===== src/rtl/mtr_drv_pwm.sv =====
// H-bridge PWM driver for the two wheel motors of the balance controller.
// Period-synchronous duty updates with a dead interval on every direction reversal.

module mtr_drv_side #(
    parameter int unsigned PWM_W        = 11,
    parameter int unsigned DEAD_PERIODS = 1
) (
    input  logic             clk,
    input  logic             rst_n,
    input  logic [PWM_W-1:0] cnt,
    input  logic             smp,
    input  logic [PWM_W-1:0] spd,
    input  logic             rev,
    output logic             pwm1,
    output logic             pwm2
);
    localparam int unsigned DW = (DEAD_PERIODS > 1) ? $clog2(DEAD_PERIODS + 1) : 1;

    typedef enum logic {RUN, DEAD} state_t;

    state_t           state;
    logic             dir;
    logic [PWM_W-1:0] duty;
    logic [DW-1:0]    dead_cnt;

    // Sample point is cnt==max, so the pwm term is always 0 on the edge where
    // state/dir change: the legs can never overlap across a reversal.
    always_ff @(posedge clk or negedge rst_n) begin
        if (!rst_n) begin
            state    <= RUN;
            dir      <= 1'b0;
            duty     <= '0;
            dead_cnt <= '0;
            pwm1     <= 1'b0;
            pwm2     <= 1'b0;
        end else begin
            pwm1 <= (state == RUN) && !dir && (cnt < duty);
            pwm2 <= (state == RUN) &&  dir && (cnt < duty);
            if (smp) begin
                case (state)
                    RUN: begin
                        if (rev != dir) begin
                            state    <= DEAD;
                            dead_cnt <= '0;
                        end else begin
                            duty <= spd;
                        end
                    end
                    DEAD: begin
                        // Last dead boundary: take the latest sample, whichever direction it names.
                        if (dead_cnt == DW'(DEAD_PERIODS - 1)) begin
                            state <= RUN;
                            dir   <= rev;
                            duty  <= spd;
                        end else begin
                            dead_cnt <= dead_cnt + DW'(1);
                        end
                    end
                    default: state <= RUN;
                endcase
            end
        end
    end
endmodule

module mtr_drv_pwm #(
    parameter int unsigned PWM_W        = 11,
    parameter int unsigned DEAD_PERIODS = 1
) (
    input  logic             clk,
    input  logic             rst_n,
    input  logic [PWM_W-1:0] lft_spd,
    input  logic             lft_rev,
    input  logic [PWM_W-1:0] rght_spd,
    input  logic             rght_rev,
    output logic             PWM1_lft,
    output logic             PWM2_lft,
    output logic             PWM1_rght,
    output logic             PWM2_rght,
    output logic             prd_strt
);
    localparam logic [PWM_W-1:0] CNT_MAX = '1;

    logic [PWM_W-1:0] cnt;
    logic             smp;

    assign smp = (cnt == CNT_MAX);

    // Free-running period counter and period-start pulse.
    always_ff @(posedge clk or negedge rst_n) begin
        if (!rst_n) begin
            cnt      <= '0;
            prd_strt <= 1'b0;
        end else begin
            cnt      <= cnt + PWM_W'(1);
            prd_strt <= smp;
        end
    end

    mtr_drv_side #(.PWM_W(PWM_W), .DEAD_PERIODS(DEAD_PERIODS)) u_lft (
        .clk   (clk),
        .rst_n (rst_n),
        .cnt   (cnt),
        .smp   (smp),
        .spd   (lft_spd),
        .rev   (lft_rev),
        .pwm1  (PWM1_lft),
        .pwm2  (PWM2_lft)
    );

    mtr_drv_side #(.PWM_W(PWM_W), .DEAD_PERIODS(DEAD_PERIODS)) u_rght (
        .clk   (clk),
        .rst_n (rst_n),
        .cnt   (cnt),
        .smp   (smp),
        .spd   (rght_spd),
        .rev   (rght_rev),
        .pwm1  (PWM1_rght),
        .pwm2  (PWM2_rght)
    );
endmodule


===== config.mk =====
export PLATFORM = asap7
export DESIGN_NAME = mtr_drv_pwm
export DESIGN_NICKNAME = d
export VERILOG_FILES = /design/src/rtl/mtr_drv_pwm.sv
export SDC_FILE = /design/constraint.sdc
export NUM_CORES = 1
export LEC_CHECK = 0
export ABC_AREA = 1
export BUFFER_PORTS_ARGS = -buffer_cell BUFx2_ASAP7_75t_R
export CORE_ASPECT_RATIO = 1.1
export CORE_MARGIN = 1
export CORE_UTILIZATION = 54
export CORNER = BC
export CTS_CLUSTER_DIAMETER = 50
export CTS_CLUSTER_SIZE = 20
export DETAILED_ROUTE_END_ITERATION = 16
export PLACE_DENSITY_LB_ADDON = 0.15
export SETUP_SLACK_MARGIN = 15.0
export SLEW_MARGIN = 20
export SYNTH_ARGS = -nofsm -noshare
export SYNTH_HDL_FRONTEND = slang
export SYNTH_SLANG_ARGS = --single-unit

===== constraint.sdc =====
# times in ps, capacitances in fF
create_clock -name clk -period 190 [get_ports clk]
set_input_delay 28.5 -clock clk [delete_from_list [all_inputs] [get_ports clk]]
set_output_delay 28.5 -clock clk [all_outputs]
set_load 10 [all_outputs]

==> summary.txt <==
Run status
  • Run status: complete, but fails checks
  • Failing checks: setup timing

Logic synthesis
  • Mapped Cells: 272
  • Synth Warn #: 1
  • Synth top area share: about two fifths
  • Synth Cell Area: 40.9 um2
  • Top cells by area, synth: DFFASRHQNx1 (39%), NAND3x1 (11%), OAI21x1 (9.4%)
  • Seq cells post-synth: 42
  • Synth Area per Inst: 0.150 um2
  • Synth area leader: DFFASRHQNx1
  • Count of cell types in the netlist: 27
  • Seq/Total Area, Yosys: 38.9%

Layout
  • Layout Nets: 390
  • Most common cell after layout, fill and taps aside: INVx1
  • Fill count: 395
  • Area Overhead vs Synth: 20.2%
  • N_diodes: 0
  • Commonest non-fill, non-tap cells in the layout: INVx1 (46), DFFASRHQNx1 (42), TIEHIx1 (42)
  • Fin cells: 431
  • Final Core Density: 66.7%
  • Ratio of cells with drive above 1 in the final layout: 29.6%

STA
  • Fmax: ~5200 MHz
  • Worst setup margin: -2.30 ps
  • Final setup fails: 4
  • Post-route clock skew: 3.07 ps
  • Final Hold Fails: 0
  • Slew of the pin with the lowest slew margin: 145 ps
  • Final Max Slew Viols: 0
  • Crit share post-route: 101%
  • Setup TNS: -6.75 ps
  • RSZ-0062 raised after global routing: yes
  • Slew HR: 54.7%
  • Minimum clock period: 192 ps

Global routing
  • Gr ovfl total: 0
  • Largest net degree at the start of global routing: 43
  • First-pass GRT wire length: 1.10 mm
  • Vias in the first global route: ~2500
  • Total track usage: 7.21%

Setup path
  • Worst EP required: between 200 and 250 ps
  • CP startpoint kind: flop
  • Crit-path max FO: 14
  • Crit end category: flop
  • Worst path arrival time: ~230 ps
  • Critical path type: reg2reg

Placement
  • I/O Buffers: 30
  • Dpl hpwl: 511 um
  • Dpl cells: 420
  • Final weighted congestion in routability-driven placement: 0.532

Drt
  • Vias per std cell: 5.80
  • DRC violations left: 0
  • Drt total wl: 634 um
  • M4 wire len: 45 um
  • TritonRoute pass-1 iters: 3
  • Final ANT Viol Nets: 0
  • Drt wl/cell: roughly 1.5 um
  • M2 WL: 248 um
  • Number of DRC markers in iteration 0: 34
  • Vias: 2499
  • WL M3: 326 um

Die
  • Die ar.: about 110 um2
  • Die Height: 11.1 um
  • Starting Density: 55.5%
  • Chip width: 10.3 um
  • Core Box Area: 73.6 um2
  • Row count: 33
  • I/O pin cnt: 31

Power and ir drop
  • VDD IR max: 3.29 mV
  • Power per cell area: 9230 mW/mm2
  • Leak: 28.4 nW
  • Final total power: 453 uW

Flow run
  • Max-cap violation count: 0

Hold path
  • Worst min-delay path category: in2reg

Clock network
  • TritonCTS Sinks: 42
  • Clk Latency, worst-skew pair: 39 ps
  • Root buffer cell: BUFx2
  • Clk slew on worst S/H paths: 27 ps
  • CTS Buf Count: 5
  • CTS H-Tree Depth: 2
  • CTS tree: done
  • Clk buf depth: 2
==> kinds of logic after synthesis <==
group                      synth area share, %
and+or+nand+nor                           29.0
buffers and inverters                     8.95
AOI/OAI and AO/OA                         16.9
DFF                                       38.9
xor gates and xnor gates                  5.49
adders and majority gates                0.642
other                                    0.107
==> final timing paths <==
| path | cells after the start | from | slack (ps) | end |
|---|---|---|---|---|
| setup reg to reg | 9 | cnt[1] | -2 | u_lft.duty[10] |
| min in group asynchronous | 1 | rst_n | 9 | u_rght.dir |
| max in group asynchronous | 1 | rst_n | 148 | cnt[2] |
| hold reg to reg | 1 | u_rght.state | 47 | u_rght.state |
| hold / removal | 3 | rght_spd[1] | 2 | u_rght.duty[1] |
| setup / recovery | 9 | cnt[1] | -2 | u_lft.duty[10] |
==> per-stage QoR <==
stage,cell area (um2),setup WS [ps],hold slack (ps)
6_report,49.1,-2.30,1.83
4_1_cts,49.0,1.21,0.791
2_1_floorplan,42.8,-20.5,11.6
5_1_grt,49.1,-5.53,0.0805
3_5_place_dp,47.8,5.04,46.1
3_3_place_gp,47.8,7.27,45.5
==> state kept, by name (all words and copies together) (netlist names) <==
signal        flops
u_lft.duty       11
u_rght.pwm1       1
u_rght.dir        1
cnt              11
u_rght.pwm2       1
u_rght.state      1
u_lft.pwm1        1
prd_strt          1
u_lft.dir         1
u_rght.duty      11
u_lft.state       1
u_lft.pwm2        1
==> cells in the mapped netlist <==
library cell	instances
TIEHIx1	1
OAI21x1	33
AO21x1	2
BUFx3	5
NOR2x2	3
AO22x1	3
INVx1	46
BUFx2	5
NAND2x2	15
AND2x2	1
XOR2x2	13
AOI211x1	4
NOR2x1	18
BUFx12f	1
OR4x1	1
AOI22x1	6
XNOR2x2	1
OA21x2	3
NOR3x2	1
OAI22x1	1
MAJx2	2
NAND3x2	1
NAND3x1	27
AOI21x1	4
BUFx6f	4
NAND2x1	29
DFFASRHQNx1	42
==> area by class of cell <==
| cell class | instances | area [um2] | area share (%) |
|---|---|---|---|
| repair buffers | 59 | 5.23 | 10.7 |
| inverters | 46 | 2.01 | 4.09 |
| tie cells | 42 | 1.84 | 3.74 |
| clock buffers | 8 | 0.889 | 1.81 |
| flip-flops and latches | 42 | 15.9 | 32.4 |
| multi-input cells | 168 | 21.3 | 43.4 |
| well taps | 66 | 1.92 | 3.92 |
==> routing by layer <==
metal | vias to the layer above | share of wire (%) | global-route usage [%]
M7 | - | 0 | 0
M6 | 0 | 0 | 0
M5 | 0 | 1.9 | 1.62
M4 | 12 | 7.1 | 2.22
M3 | 87 | 51 | 15.2
M2 | 1404 | 39 | 16.0
M1 | 996 | - | -
==> report_power, final <==
group	leakage [nW]	switching (mW)	internal [mW]	total (mW)
sequential	4.40	0	0.196	0.196
combinational	23.3	0.0321	0.0134	0.0454
clock	0.674	0.105	0.107	0.212
==> what timing repair did <==
| item | in CTS | in global routing |
|---|---|---|
| pin swaps | 0 | 3 |
| cloned | 0 | 0 |
| gates resized for setup | 2 | 0 |
| endpoints found under the setup margin | 26 | 26 |
| hold endpoints to repair | 0 | 1 |
| hold buffers | 0 | 1 |
| setup buffers | 1 | 1 |
==> critical path, cell delays in order, from the launching register on <==
cell and delay (ps):
DFFASRHQNx1 52, NOR2x2 15, NAND2x2 12, NOR2x2 13
NAND3x2 14, BUFx6f 16, NOR3x2 13, BUFx12f 19
NAND3x1 19, NAND2x2 7
Note: power is estimated with default switching activity, not from simulation.
